### src/rtl/lbm_pkg.sv
// Shared D2Q9 lattice constants, Q8.56 fixed-point literals and state encodings.
package lbm_pkg;

    localparam int Q     = 9;
    localparam int WIDTH = 64;

    localparam logic [WIDTH-1:0] FX_ONE     = 64'h0100_0000_0000_0000;
    localparam logic [WIDTH-1:0] FX_NEG_ONE = 64'hFF00_0000_0000_0000;
    localparam logic [WIDTH-1:0] FX_ZERO    = 64'h0000_0000_0000_0000;

    typedef enum logic [1:0] {CY_ZERO, CY_POS, CY_NEG} cy_code_t;

    typedef enum logic {ACCUM, HOLD} state_t;

endpackage

### src/rtl/cy_decode.sv
// Maps one Q8.56 lattice y-velocity entry to a sign code; anything other than
// exactly +1.0, -1.0 or 0.0 is treated as zero and flagged illegal. Combinational.
module cy_decode
    import lbm_pkg::*;
#(
    parameter int WIDTH = lbm_pkg::WIDTH
) (
    input  logic [WIDTH-1:0] entry,
    output cy_code_t         code,
    output logic             illegal
);

    localparam logic [WIDTH-1:0] ENT_POS  = {8'h01, {(WIDTH-8){1'b0}}};
    localparam logic [WIDTH-1:0] ENT_NEG  = {8'hFF, {(WIDTH-8){1'b0}}};
    localparam logic [WIDTH-1:0] ENT_ZERO = '0;

    always_comb begin
        code    = CY_ZERO;
        illegal = 1'b0;
        if (entry == ENT_POS) begin
            code = CY_POS;
        end else if (entry == ENT_NEG) begin
            code = CY_NEG;
        end else if (entry != ENT_ZERO) begin
            illegal = 1'b1;
        end
    end

endmodule

### src/rtl/cy_moment_acc.sv
// Streams nine f_i beats per node and returns j_y = sum(cy_i*f_i); result valid the cycle after beat 8,
// held with input stalled until Out_Ready. Define CY_MOMENT_SAT_EN to saturate Jy_Out instead of wrapping.
module cy_moment_acc
    import lbm_pkg::*;
#(
    parameter int WIDTH = lbm_pkg::WIDTH,
    parameter int Q     = lbm_pkg::Q
) (
    input  logic               Clk,
    input  logic               Reset,
    input  logic [WIDTH*Q-1:0] Cy_In,
    input  logic               F_Valid,
    output logic               F_Ready,
    input  logic [WIDTH-1:0]   F_Data,
    output logic               Out_Valid,
    input  logic               Out_Ready,
    output logic [WIDTH-1:0]   Jy_Out,
    output logic               Cy_Err
);

    localparam int CW = $clog2(Q);
    localparam int AW = WIDTH + 4;

    state_t                state, next_state;
    logic [CW-1:0]         cnt;
    logic signed [AW-1:0]  acc;
    logic signed [AW-1:0]  f_ext;
    logic signed [AW-1:0]  term;
    logic [WIDTH-1:0]      cy_entry [Q];
    cy_code_t              cy_code;
    logic                  cy_illegal;
    logic                  beat_acc;
    logic                  last_beat;
    logic                  out_take;
    logic [WIDTH-1:0]      jy_red;

    for (genvar i = 0; i < Q; i++) begin : g_entry
        assign cy_entry[i] = Cy_In[WIDTH*i +: WIDTH];
    end

    cy_decode #(.WIDTH(WIDTH)) u_decode (
        .entry   (cy_entry[cnt]),
        .code    (cy_code),
        .illegal (cy_illegal)
    );

    assign f_ext     = {{4{F_Data[WIDTH-1]}}, F_Data};
    assign last_beat = (cnt == CW'(Q - 1));

    always_comb begin
        term = '0;
        case (cy_code)
            CY_POS:  term = f_ext;
            CY_NEG:  term = -f_ext;
            default: term = '0;
        endcase
    end

    always_ff @(posedge Clk or posedge Reset) begin
        if (Reset) begin
            state <= ACCUM;
        end else begin
            state <= next_state;
        end
    end

    always_comb begin
        next_state = state;
        F_Ready    = 1'b0;
        Out_Valid  = 1'b0;
        beat_acc   = 1'b0;
        out_take   = 1'b0;
        case (state)
            ACCUM: begin
                F_Ready  = !Reset;
                beat_acc = F_Valid && !Reset;
                if (beat_acc && last_beat) begin
                    next_state = HOLD;
                end
            end
            HOLD: begin
                Out_Valid = 1'b1;
                out_take  = Out_Ready;
                if (Out_Ready) begin
                    next_state = ACCUM;
                end
            end
            default: next_state = ACCUM;
        endcase
    end

    always_ff @(posedge Clk or posedge Reset) begin
        if (Reset) begin
            cnt    <= '0;
            acc    <= '0;
            Cy_Err <= 1'b0;
        end else begin
            if (beat_acc) begin
                acc <= acc + term;
                cnt <= last_beat ? '0 : cnt + CW'(1);
                if (cy_illegal) begin
                    Cy_Err <= 1'b1;
                end
            end else if (out_take) begin
                acc <= '0;
            end
        end
    end

`ifdef CY_MOMENT_SAT_EN
    // Top five bits must agree for acc to fit the signed WIDTH range.
    always_comb begin
        jy_red = acc[WIDTH-1:0];
        if (!acc[AW-1] && (acc[AW-1:WIDTH-1] != '0)) begin
            jy_red = {1'b0, {(WIDTH-1){1'b1}}};
        end else if (acc[AW-1] && (acc[AW-1:WIDTH-1] != '1)) begin
            jy_red = {1'b1, {(WIDTH-1){1'b0}}};
        end
    end
`else
    assign jy_red = acc[WIDTH-1:0];
`endif

    assign Jy_Out = (state == HOLD) ? jy_red : '0;

endmodule

### config.mk
export PLATFORM = asap7
export DESIGN_NAME = cy_moment_acc
export DESIGN_NICKNAME = d
export VERILOG_FILES = /design/src/rtl/lbm_pkg.sv /design/src/rtl/cy_decode.sv /design/src/rtl/cy_moment_acc.sv
export SDC_FILE = /design/constraint.sdc
export NUM_CORES = 1
export LEC_CHECK = 0
export BUFFER_PORTS_ARGS = -buffer_cell BUFx2_ASAP7_75t_R
export CORE_ASPECT_RATIO = 1.25
export CORE_UTILIZATION = 45
export CORNER = BC
export CTS_BUF_LIST = BUFx8_ASAP7_75t_R
export DETAILED_ROUTE_END_ITERATION = 8
export GPL_TIMING_DRIVEN = 0
export PLACE_DENSITY_LB_ADDON = 0.12
export REMOVE_ABC_BUFFERS = 1
export SYNTH_ARGS = -nofsm -noshare
export SYNTH_HDL_FRONTEND = slang
export SYNTH_SLANG_ARGS = --single-unit
### constraint.sdc
# times in ps, capacitances in fF
create_clock -name Clk -period 1700 [get_ports Clk]
set_clock_uncertainty 5 [all_clocks]
set_input_delay 170 -clock Clk [delete_from_list [all_inputs] [get_ports Clk]]
set_output_delay 170 -clock Clk [all_outputs]
set_load 2 [all_outputs]
# Word level (Yosys, flattened, before mapping)

Cells that the tools add are included.

$lt $le $gt $ge: 1
Bitwise operators: 2
$add $sub $neg: 3
Equal/unequal tests: 5
Multiplexer cells: 20
Reductions and logical operators: 6

Operators with widths:

| cell                   | number |
|---|---|
| $bmux W64 S4           | 1 |
| $mux W64               | 3 |
| $mux W68               | 2 |
| $pmux W68 S2           | 1 |
| $add A68 B68 Y68       | 1 |
| $neg A64 Y68           | 1 |
| $eq A64 B57 Y1 const B | 1 |
| $eq A64 B64 Y1 const B | 1 |
| $reduce_bool A64 Y1    | 1 |
| $mux W1                | 9 |
| $ge A5 B5 Y1 const B   | 1 |
| $not A4 Y5             | 1 |
| $add A4 B1 Y4 const B  | 1 |
| $eq A4 B4 Y1 const B   | 1 |
| $mux W2                | 2 |
| $mux W4                | 1 |
| $eq A2 B1 Y1 const B   | 1 |
| $eq A2 B2 Y1 const B   | 1 |
| $logic_and A1 B1 Y1    | 2 |
| $pmux W1 S2            | 1 |
| $reduce_and A2 Y1      | 1 |
| $reduce_bool A2 Y1     | 1 |
| $logic_not A1 Y1       | 1 |
| $not A1 Y1             | 1 |

Register bits: 74
Word-level logic and storage cells: 41
Input port bits: 644

# Logic depth before layout (Yosys ltp)

Gate-level depths: netlist of run 1.

Depth in word-level cells: 11
Depth in mapped cells: 33

# Hierarchy

Synthesis of run 1 repeated with hierarchy kept, for this count alone.

Cell total of the unflattened synthesis: 2788
Area, all modules: 295.610 um2

By module, submodules not included:

| module        | cells an instance | area each (um2) | times used |
|---|---|---|---|
| cy_moment_acc | 2757              | 292.446         | 1 |
| cy_decode     | 31                | 3.164           | 1 |

# Worst setup path after synthesis of run 1

Ideal clock, no wire load.

Kind: input-to-reg
From: input port Cy_In[526]
To: register acc[52]
Arrival time: 856.6 ps
Setup time: 15.8 ps
Cell stages on the path: 30
Path buffers: 5
Path slack: 822.6 ps
Path through: OR4x1 OR5x1 OR4x1 AO32x1 OR3x1 AND2x2 BUFx2 NOR2x1 BUFx2 BUFx2 BUFx2 BUFx2 OA21x2 AO21x1 FAx1 AOI22x1 OA31x2 AND5x1 OAI21x1 OA21x2 OA21x2 OA21x2 OR3x1 AND2x2 OA21x2 OR3x1 OA211x2 OA21x2 XNOR2x2 OAI22x1

Longest elaborated chain between the ends: 10
Elaborated cells between the ends (all ways): 12

Ends and longest elaborated chain:

| item                                            | line                | text |
|---|---|---|
| start, declared                                 | cy_moment_acc.sv:11 | `input logic [WIDTH*Q-1:0] Cy_In,` |
| $bmux W64 S4 (*)                                | cy_moment_acc.sv:42 | `.entry (cy_entry[cnt]),` |
| $mux W64 (implied by the code) (*) (2 in a row) | cy_moment_acc.sv:42 |  |
| $eq A64 B64 Y1                                  | cy_decode.sv:22     | `end else if (entry == ENT_NEG) begin` |
| $mux W2                                         | cy_decode.sv:22     |  |
| $mux W2 (*)                                     | cy_decode.sv:20     | `if (entry == ENT_POS) begin` |
| $eq A2 B2 Y1 or $eq A2 B1 Y1 (tied branches)    | cy_moment_acc.sv:52 | `case (cy_code)` |
| $pmux W68 S2 (*)                                | cy_moment_acc.sv:52 |  |
| $add A68 B68 Y68 (*)                            | cy_moment_acc.sv:99 | `acc <= acc + term;` |
| $mux W68 (*)                                    | cy_moment_acc.sv:98 | `if (beat_acc) begin` |
| end signal, assigned                            | cy_moment_acc.sv:99 |  |
| end, declared                                   | cy_moment_acc.sv:26 | `logic signed [AW-1:0] acc;` |

Mark *: on every way between the ends. The rest lies on a longest branch, timed or not. The select of a mux whose other input is x is not followed.
A chain may end at the register's enable or synchronous reset.

# Final worst setup path of run 1

From: register cnt[1]
To: register acc[62]

Longest elaborated chain between the ends: 11
Elaborated cells between the ends (all ways): 13

Ends and longest elaborated chain:

| item                                            | line                 | text |
|---|---|---|
| start, declared                                 | cy_moment_acc.sv:25  | `logic [CW-1:0] cnt;` |
| start signal, assigned                          | cy_moment_acc.sv:100 | `cnt <= last_beat ? '0 : cnt + CW'(1);` |
| $not A4 Y5 (implied by the code) (*)            | cy_moment_acc.sv:42  |  |
| $bmux W64 S4 (*)                                | cy_moment_acc.sv:42  |  |
| $mux W64 (implied by the code) (*) (2 in a row) | cy_moment_acc.sv:42  |  |
| $eq A64 B64 Y1                                  | cy_decode.sv:22      |  |
| $mux W2                                         | cy_decode.sv:22      |  |
| $mux W2 (*)                                     | cy_decode.sv:20      |  |
| $eq A2 B2 Y1 or $eq A2 B1 Y1 (tied branches)    | cy_moment_acc.sv:52  |  |
| $pmux W68 S2 (*)                                | cy_moment_acc.sv:52  |  |
| $add A68 B68 Y68 (*)                            | cy_moment_acc.sv:99  |  |
| $mux W68 (*)                                    | cy_moment_acc.sv:98  |  |

Marks and branches as above.

==> results.tsv, run 1 <==
stage	metric	value	unit
clock_tree	TritonCTS clock tree	done	
yosys	ys async rst share	1.000	
finish	Final nets	3556	
timing	slew at the pin closest to its max-slew limit	287.5	ps
pwr	Static Leak	211.6	nW
finish	Syn-to-layout area delta	21.48	%
clock_tree	hold-fix buffer count after cts	0	
finish	number of fill cells	3239	
finish	ANT cells	0	
detailed_routing	Pre-antenna DRT Iters	4	
pwr	maximum vdd drop	1.234	mV
clock_tree	CTS buffer count	9	
yosys	mapped cell area	253.1	um^2
yosys	Seq/Total Area, Yosys	0.1049	
yosys	synth unique cells	49	
yosys	Gate Count Post-Synth	2276	
timing	Pins Over Slew Limit	0	
die	total I/O pin count	711	
critical_path	r2r setup slk	696	ps
detailed_routing	Detail Route Antenna Nets	0	
finish	multi-input logic area	208.5	um^2
yosys	synth top area cells	DFFASRHQNx1 10%, OA21x2 7.5%, AO21x1 6.1%	
die	Die ar.	661.8	um^2
clock_tree	htree depth	3	
clock_tree	clock transition at the registers of the reported paths	12	ps
global_routing	vias in the first global route	24705	
detailed_routing	DR vias/cell	8.743	
critical_path	Data arrival, critical path	1030	ps
finish	fraction of layout cells with a size suffix above 1	0.5139	
die	Die Width	23.21	um
yosys	area share of the largest cell type after synthesis	0.1049	
detailed_routing	WL final	10.63	mm
yosys	Synth Register Bits	70	
yosys	Synth area leader	DFFASRHQNx1	
die	DIE HEIGHT	28.51	um
pwr	pwr/cell area	1935	nW/um^2
critical_path	CP Capture Type	flip-flop	
critical_path	Setup crit start kind	flip-flop	
global_routing	largest net degree at the start of global routing	80	
critical_path	worst reg2reg startpoint	cnt[1]	
run_status	status	finished, final reports clean	
detailed_routing	routed via count	27182	
clock_tree	Clock Sinks	70	
critical_path	Crit Path Class	flip-flop to flip-flop	
clock_tree	CTS root buffer	BUFx8	
detailed_routing	wire length per cell	3.419	um
yosys	Post-synth top flop	DFFASRHQNx1	
clock_tree	CTS Buffer Depth	2	
worst_hold_path	Hold Path End	Cy_Err	
critical_path	reg2reg end	acc[62]	
global_routing	GRT Util Overall	0.1837	
detailed_routing	DRC viols	0	
critical_path	worst path required time	1726	ps
die	Std-Cell Rows	97	
timing	Tmin final	1004	ps
placement	hpwl dp	8.984	mm
clock_tree	post-cts sizing count	0	
timing	Max Fclk	996.0	MHz
timing	final worst path period share	0.5906	
timing	Rel. slew slack	0.1017	
die	core area	554.4	um^2
timing	setup TNS	0	ps
pwr	total power draw	594.7	uW
yosys	Syn Area/Cell	0.1112	um^2
global_routing	first-pass GRT wire length	14.86	mm
yosys	yosys warns	1	
worst_hold_path	hold path startpoint	Cy_Err	
clock_tree	latest clock arrival within the worst-skew pair	45	ps
timing	Setup violations, final	0	
critical_path	Worst R2R Path Depth	22	
detailed_routing	violation count after the first detailed-route iteration	656	
worst_hold_path	worst hold stages	2	
worst_hold_path	Hold WC Path Type	flip-flop to flip-flop	
timing	RSZ-0062 raised after global routing	no	
global_routing	grt total ovfl	0	
clock_tree	Post-CTS Setup Bufs	0	
placement	PortBufs	710	
critical_path	crit-path max FO	79	
timing	Hold Fails Final Rpt	0	
die	starting density of the core	0.4565	
run	Max-cap violations	0	
placement	Final Wtd Congestion	0.8206	
finish	Reg area	26.54	um^2
==> synth_stat cells (all sizes together) (16+ instances only) <==
library cell / instances
OA21: 185
AO21: 178
BUF: 170
NOR2: 147
OR2: 140
OR3: 131
INV: 130
OR4: 119
AND2: 115
MAJ: 105
XNOR2: 90
AND3: 88
OAI21: 83
NAND2: 78
OR5: 76
DFFASRHQN: 70
AOI21: 57
OA211: 47
AO221: 33
AO32: 28
XOR2: 27
AND4: 23
AND5: 20
AOI221: 20
OAI22: 18
AOI22: 17
NOR3: 16
==> logic make-up (layout without fill, tap and decap cells) <==
kind of cell,Yosys count,in the layout,synth area share
AND/OR/NAND/NOR,958,958,0.3569
XOR/XNOR,117,117,0.07432
AO/OA/AOI/OAI,724,724,0.3362
buffers and inverters,300,870,0.07230
other,1,70,0.0001728
flip-flops,70,70,0.1049
adder cells (fa/ha/maj),106,106,0.05525
==> where the power goes <==
part / switching [mW] / leakage, nW / internal [mW]
Clock: 0.0288 / 1.70 / 0.0258
Sequential: 0.0580 / 7.20 / 0.0742
Combinational: 0.232 / 203 / 0.175
Total: 0.319 / 212 / 0.275
==> flip-flops by register name (all words and copies together), names as in the netlist <==
| name | cells |
|---|---|
| cnt | 4 |
| state | 1 |
| Cy_Err | 1 |
| acc | 64 |
==> area by class of cell <==
class / count / area share
Clock buffer: 9 / 0.005122
Clock inverter: 6 / 0.001518
Inverter: 130 / 0.01854
Multi-Input combinational cell: 1905 / 0.6780
Sequential cell: 70 / 0.08631
Tap cell: 194 / 0.01840
Tie cell: 70 / 0.009959
Timing Repair Buffer: 725 / 0.1821
==> worst max path at each step <==
stage / start / to / slack (ps) / depth (start not counted)
floorplan: Cy_In[526] / acc[52] / 604 / 25
global placement: Cy_In[8] / acc[60] / 417 / 26
detailed placement: Cy_In[8] / acc[60] / 703 / 26
CTS: cnt[1] / acc[60] / 707 / 24
global route: cnt[1] / acc[60] / 678 / 24
finish: cnt[1] / acc[62] / 696 / 22
==> through the flow <==
| step | util | area, um^2 | setup slack (ps) | hold slack, ps | std cells |
|---|---|---|---|---|---|
| 2_1_floorplan | - | 243.5 | 603.7 | 41.89 | 2175 |
| 3_3_place_gp | 0.5428 | 300.9 | 417.5 | 41.32 | 3079 |
| 4_1_cts | 0.5545 | 307.4 | 707.0 | 41.68 | 3109 |
| 3_5_place_dp | 0.5509 | 305.4 | 703.0 | 41.25 | 3094 |
| 5_1_grt | 0.5545 | 307.4 | 677.7 | 43.83 | 3109 |
| 6_report | 0.5545 | 307.4 | 696.0 | 41.70 | 3109 |
==> cell usage in the layout, fill, tap and decap left out, types with 3 or more instances in the layout <==
| master | netlist | layout |
|---|---|---|
| BUFx2 | 163 | 710 |
| OA21x2 | 185 | 185 |
| AO21x1 | 177 | 177 |
| NOR2x1 | 147 | 146 |
| OR2x2 | 140 | 140 |
| INVx1 | 130 | 129 |
| OR3x1 | 129 | 129 |
| OR4x1 | 117 | 117 |
| AND2x2 | 114 | 114 |
| MAJx2 | 105 | 105 |
| XNOR2x2 | 87 | 87 |
| AND3x1 | 88 | 86 |
| OAI21x1 | 83 | 83 |
| NAND2x1 | 78 | 77 |
| OR5x1 | 76 | 76 |
| DFFASRHQNx1 | 70 | 70 |
| TIEHIx1 | 1 | 70 |
| AOI21x1 | 57 | 57 |
| OA211x2 | 47 | 47 |
| AO221x1 | 32 | 32 |
| AO32x1 | 28 | 28 |
| XOR2x2 | 27 | 27 |
| AND4x1 | 23 | 23 |
| AOI221x1 | 20 | 20 |
| AND5x1 | 20 | 20 |
| OAI22x1 | 18 | 18 |
| AOI22x1 | 17 | 17 |
| NOR3x1 | 16 | 16 |
| OA31x2 | 14 | 14 |
| AOI211x1 | 12 | 12 |
| AO31x2 | 10 | 10 |
| BUFx8 | 0 | 9 |
| AO211x2 | 8 | 8 |
| BUFx12f | 0 | 7 |
| BUFx16f | 0 | 7 |
| AO22x1 | 5 | 5 |
| NAND3x1 | 5 | 5 |
| OA22x2 | 3 | 3 |
| XNOR2x1 | 3 | 3 |
| INVx3 | 0 | 3 |
==> critical path: stages, from the launching register on <==
cell,delay [ps]
DFFASRHQNx1,110
INVx1,108
AND2x2,49
AO22x1,29
OR3x1,50
NAND2x1,95
AND3x4,74
BUFx16f,33
OA211x2,67
AO21x1,25
XNOR2x2,24
OR3x1,30
OR5x1,33
OA21x2,18
NAND2x1,14
AO21x1,22
AND3x1,22
NOR2x1,16
OR3x1,24
AND3x1,14
XOR2x2,26
AO21x1,14
AO21x1,14
==> routing by layer <==
metal  vias up  track usage  wire, um
M7           -     0.006914        46
M6          12     0.003588        26
M5          24       0.1031       997
M4         591      0.08926      1529
M3        2511       0.3624      4911
M2       14369       0.3426      3119
M1        9675            -         -
No activity file was read; power rests on OpenSTA's default activity.
==> run 2, diff against run 1 <==
clock period = 960 ps   (was 1700 ps; I/O delays follow)
==> run 2 against run 1 <==
Global-route usage is the same. Sequential power rose by 75%. First-iteration DRC count grew 7.3%. Final cell count about the same. Worst hold slack about the same. Combinational power rose by 78%. Critical path depth up 1. Non-clock buffer count grew 1. Power rose by 77%. Core utilization barely moved. Sequential share of layout area about the same. Largest power group unchanged.
==> results.tsv, run 2 (synthesis results as in run 1) <==
stage	metric	value	unit
run_status	status	finished, final reports clean	
timing	RSZ-0062 raised after global routing	no	
placement	Placed Cells	3094	
placement	Final Wtd Congestion	0.8206	
finish	Top Registers	acc (64), cnt (4)	
timing	Tmin final	955.0	ps
pwr	Comb pwr share	0.690	
placement	hpwl dp	8.984	mm
finish	most common cell after layout, fill and taps aside	BUFx2	
clock_tree	clock transition at the registers of the reported paths	12	ps
finish	Reg area	26.54	um^2
die	Die Width	23.21	um
run	Max-cap violations	0	
detailed_routing	DR vias/cell	8.712	
clock_tree	hold-fix buffer count after cts	0	
timing	Setup violations, final	0	
die	total I/O pin count	711	
detailed_routing	M2 WL	3.119	mm
finish	commonest cells after routing, fill and taps aside	710 x BUFx2, 185 x OA21x2, 177 x AO21x1, 146 x NOR2x1, 140 x OR2x2	
clock_tree	latest clock arrival within the worst-skew pair	45	ps
die	DIE HEIGHT	28.51	um
critical_path	crit-path max FO	79	
global_routing	vias in the first global route	24704	
placement	dpl cell area	305.4	um^2
pwr	Static Leak	211.8	nW
critical_path	Data arrival, critical path	981	ps
critical_path	Setup crit start kind	flip-flop	
clock_tree	CTS Buffer Depth	2	
detailed_routing	routed via count	27093	
clock_tree	Clock Sinks	70	
finish	fraction of layout cells with a size suffix above 1	0.5147	
detailed_routing	Detail Route Antenna Nets	0	
timing	Hold Fails Final Rpt	0	
placement	PortBufs	710	
pwr	Switch Pwr	567.5	uW
pwr	Clk pwr share	0.092	
die	Std-Cell Rows	97	
detailed_routing	wire length on M4	1.538	mm
critical_path	worst path required time	986	ps
finish	final instance area	307.7	um^2
detailed_routing	wire length per cell	3.420	um
detailed_routing	DRC viols	0	
detailed_routing	violation count after the first detailed-route iteration	704	
pwr	sequential share of power	0.218	
finish	number of fill cells	3238	
finish	ANT cells	0	
finish	Post-Layout Cell Count	3110	
die	Die ar.	661.8	um^2
finish	Syn-to-layout area delta	21.56	%
timing	Pins Over Slew Limit	0	
global_routing	first-pass GRT wire length	14.86	mm
die	core area	554.4	um^2
critical_path	r2r setup slk	5	ps
clock_tree	CTS root buffer	BUFx8	
finish	multi-input logic area	208.5	um^2
pwr	Switching Share	0.5376	
clock_tree	CTS buffer count	9	
timing	Rel. slew slack	0.1116	
critical_path	CP Capture Type	flip-flop	
critical_path	Crit Path Class	flip-flop to flip-flop	
die	starting density of the core	0.4565	
finish	Largest Register	acc	
timing	slew at the pin closest to its max-slew limit	284.3	ps
clock_tree	htree depth	3	
detailed_routing	M3 WL	4.913	mm
pwr	maximum vdd drop	2.145	mV
finish	Largest register FFs	64	
worst_hold_path	Hold WC Path Type	flip-flop to flip-flop	
timing	Max Fclk	1047	MHz
clock_tree	TritonCTS clock tree	done	
pwr	pwr/cell area	3431	nW/um^2
global_routing	grt total ovfl	0	
detailed_routing	WL final	10.64	mm
pwr	P_int	487.9	uW
detailed_routing	Pre-antenna DRT Iters	5	
timing	final worst path period share	0.9948	
finish	Final nets	3557	
global_routing	GRT Util Overall	0.1837	
global_routing	largest net degree at the start of global routing	80	
## run 2: cell count changes in the layout (fill, tap and decap cells not counted), sizes merged
cell / before / now
BUF: 734 / 735
## run 2: worst paths after layout
kind,endpoint,from,cells past startpoint
min reg2reg,Cy_Err,Cy_Err,2
min in group asynchronous,acc[63],Reset,2
max reg2reg,acc[62],cnt[0],23
max in group asynchronous,cnt[0],Reset,4
max,acc[62],cnt[0],23
min,Cy_Err,Cy_Err,2
## run 2: worst max-delay path, cell delays in order (launching register included)
cell and delay [ps]:
DFFASRHQNx1 86, INVx1 82, OA211x2 62, OR4x1 29, AOI22x1 19, OR4x1 20, NOR3x1 72, AND3x4 81
BUFx16f 33, OA211x2 71, AO21x1 25, XNOR2x2 24, OR3x1 30, OR5x1 33, OA21x2 18, NAND2x1 14
AO21x1 22, AND3x1 22, NOR2x1 16, OR3x1 24, AND3x1 14, XOR2x2 26, AO21x1 14, AO21x1 14
## run 2: power by group through the flow
stage | Combinational (mW) | Sequential [mW] | Clock, mW
global route | 0.746 | 0.234 | 0.101
global placement | 0.697 | 0.239 | 0
floorplan | 0.531 | 0.220 | 0
finish | 0.728 | 0.231 | 0.0969
CTS | 0.712 | 0.232 | 0.0968
detailed placement | 0.710 | 0.234 | 0
## run 2: cell type report
class	count	area share
clock buffers	9	0.005118
clock inverters	6	0.001517
inverters	130	0.01858
multi-input cells	1905	0.6777
flip-flops and latches	70	0.08625
well taps	194	0.01839
tie cells	70	0.009952
repair buffers	726	0.1825
## run 2: per-layer routing
layer	GRT usage	part of all wire
M2	0.3426	0.29
M3	0.3624	0.46
M4	0.08926	0.14
M5	0.1031	0.093
M6	0.003588	0.0026
M7	0.006914	0.0043
## run 2: metrics by stage
stage	utilization	setup WS (ps)	setup TNS, ps	hold WS (ps)	total power [mW]
5_1_grt	0.5549	25.76	0	43.83	1.082
2_1_floorplan	-	-111.8	-1620	41.89	0.7510
3_5_place_dp	0.5509	-28.69	-100.2	41.25	0.9437
3_3_place_gp	0.5428	-310.2	-11827	41.32	0.9361
6_report	0.5549	5.016	0	41.69	1.056
4_1_cts	0.5547	12.33	0	41.68	1.041
## run 2: what timing repair did
item / in CTS / in global routing
gates resized for setup: 1 / 1
cloned: 0 / 0
setup endpoints to repair: 9 / 7
endpoints found under the hold margin: 0 / 0
setup buffers: 0 / 1
pin swaps: 0 / 0
==> run 3, diff against run 2 <==
RECOVER_POWER = 100   (was default)
==> run 3 against run 2 <==
Power down 0.44%. Non-clock buffer count is the same. Critical path type unchanged. Combinational power fell by 0.5%. Worst hold slack is essentially flat. Critical endpoint unchanged.
==> results.tsv, run 3 (synthesis results as in run 1) <==
stage	metric	value	unit
timing	final worst path period share	0.9848	
timing	setup TNS	0	ps
global_routing	grt total ovfl	0	
finish	commonest cells after routing, fill and taps aside	718 x BUFx2, 185 x OA21x2, 177 x AO21x1, 146 x NOR2x1, 140 x OR2x2	
finish	number of fill cells	3250	
pwr	total power draw	1.051	mW
placement	PortBufs	710	
critical_path	Crit path top cell by count	AO21x1	
clock_tree	hold-fix buffer count after cts	0	
die	total I/O pin count	711	
critical_path	CP peak stage delay	86	ps
detailed_routing	DR vias/cell	8.708	
clock_tree	htree depth	3	
global_routing	first-pass GRT wire length	14.86	mm
timing	slew at the pin closest to its max-slew limit	286.5	ps
finish	Syn-to-layout area delta	20.91	%
finish	fraction of layout cells with a size suffix above 1	0.5144	
run	Max-cap violations	0	
detailed_routing	WL final	10.65	mm
detailed_routing	violation count after the first detailed-route iteration	659	
run_status	status	finished, final reports clean	
die	starting density of the core	0.4565	
placement	Placed Cells	3094	
pwr	Static Leak	208.5	nW
die	Die ar.	661.8	um^2
detailed_routing	wire length per cell	3.423	um
placement	Final Wtd Congestion	0.8206	
timing	Hold Fails Final Rpt	0	
die	Std-Cell Rows	97	
detailed_routing	DRC viols	0	
finish	Top Registers	acc (64), cnt (4)	
detailed_routing	Pre-antenna DRT Iters	4	
global_routing	GRT Util Overall	0.1837	
finish	final instance area	306.0	um^2
timing	Max Fclk	1058	MHz
critical_path	Crit Path Class	flip-flop to flip-flop	
critical_path	crit-path cells	INVx1 > OA211x2 > OR4x1 > AOI22x1 > OR4x1 > NOR3x1 > AND3x4 > BUFx16f > OA211x2 > AO21x1 > XNOR2x2 > OR3x1 > OR5x1 > OA21x2 > NAND2x1 > AO21x1 > AND3x1 > NOR2x1 > OR3x1 > AND3x1 > XOR2x2 > AO21x1 > AO21x1	
global_routing	vias in the first global route	24704	
clock_tree	CTS buffer count	9	
die	Die Width	23.21	um
placement	hpwl dp	8.984	mm
worst_hold_path	Hold WC Path Type	flip-flop to flip-flop	
clock_tree	latest clock arrival within the worst-skew pair	45	ps
pwr	maximum vdd drop	2.157	mV
critical_path	worst path required time	986	ps
timing	RSZ-0062 raised after global routing	no	
clock_tree	clock transition at the registers of the reported paths	12	ps
detailed_routing	routed via count	27081	
critical_path	Data arrival, critical path	972	ps
die	DIE HEIGHT	28.51	um
finish	Largest Register	acc	
timing	Tmin final	945.4	ps
finish	Largest register FFs	64	
timing	Setup violations, final	0	
finish	multi-input logic area	208.5	um^2
timing	Hold WS	41.69	ps
finish	Final nets	3557	
clock_tree	CTS Buffer Depth	2	
placement	dpl cell area	305.4	um^2
critical_path	crit-path max FO	79	
clock_tree	CTS root buffer	BUFx8	
finish	most common cell after layout, fill and taps aside	BUFx2	
detailed_routing	Detail Route Antenna Nets	0	
clock_tree	TritonCTS clock tree	done	
clock_tree	Clock Sinks	70	
finish	ANT cells	0	
timing	Rel. slew slack	0.1047	
finish	Post-Layout Cell Count	3110	
die	core area	554.4	um^2
global_routing	largest net degree at the start of global routing	80	
pwr	pwr/cell area	3435	nW/um^2
critical_path	Worst path slowest cell	DFFASRHQNx1	
critical_path	Setup crit start kind	flip-flop	
finish	Reg area	26.54	um^2
timing	Pins Over Slew Limit	0	
critical_path	CP Capture Type	flip-flop	
[run 3: cell count changes in the layout (fill, tap and decap cells not counted)]
| cell | before | now |
|---|---|---|
| BUFx12f | 7 | 1 |
| BUFx16f | 7 | 5 |
| BUFx2 | 710 | 718 |
| INVx1 | 128 | 129 |
| INVx2 | 3 | 2 |
[run 3: where the power goes]
| part | switching, mW | total, mW | internal (mW) |
|---|---|---|---|
| combinational | 0.417 | 0.724 | 0.306 |
| clock | 0.0512 | 0.0969 | 0.0457 |
| sequential | 0.0988 | 0.230 | 0.131 |
[run 3: timing repair]
item                       CTS  global route
pin swaps                    0             0
setup endpoints to repair    9             7
gates resized for setup      1             1
setup buffers                0             1
gates cloned                 0             0
[run 3: final timing paths]
kind	start	endpoint	slack, ps	depth (start not counted)
max	cnt[0]	acc[62]	15	23
min	Cy_Err	Cy_Err	42	2
max reg2reg	cnt[0]	acc[62]	15	23
min reg2reg	Cy_Err	Cy_Err	42	2
max in group asynchronous	Reset	acc[46]	708	4
min in group asynchronous	Reset	acc[63]	74	2
[run 3: cell type report]
cell class                      count  area share
Clock inverter                      6    0.001525
Timing Repair Buffer              726      0.1781
Tie cell                           70     0.01001
Inverter                          130     0.01863
Multi-Input combinational cell   1905      0.6814
Clock buffer                        9    0.005146
Tap cell                          194     0.01849
Sequential cell                    70     0.08672
[run 3: metrics by stage]
step	worst slack, ps	util
finish	14.56	0.5520
global route	25.76	0.5520
CTS	12.33	0.5547
detailed placement	-28.69	0.5509
global placement	-310.2	0.5428
floorplan	-111.8	-
[run 3: routing by layer]
layer	up-vias	routed length, um	GRT usage
M3	2513	4917	0.3624
M5	28	995	0.1031
M4	597	1529	0.08926
M2	14251	3128	0.3426
M7	-	46	0.006914
M1	9678	-	-
M6	14	28	0.003588
[run 3: critical path: cells and delay by family (launching register included)]
family / cells / cell delay (ps)
AND/OR/NAND/NOR: 11 / 354
AO/OA/AOI/OAI: 8 / 243
buffers and inverters: 2 / 116
flip-flops: 1 / 86
XOR/XNOR: 2 / 50
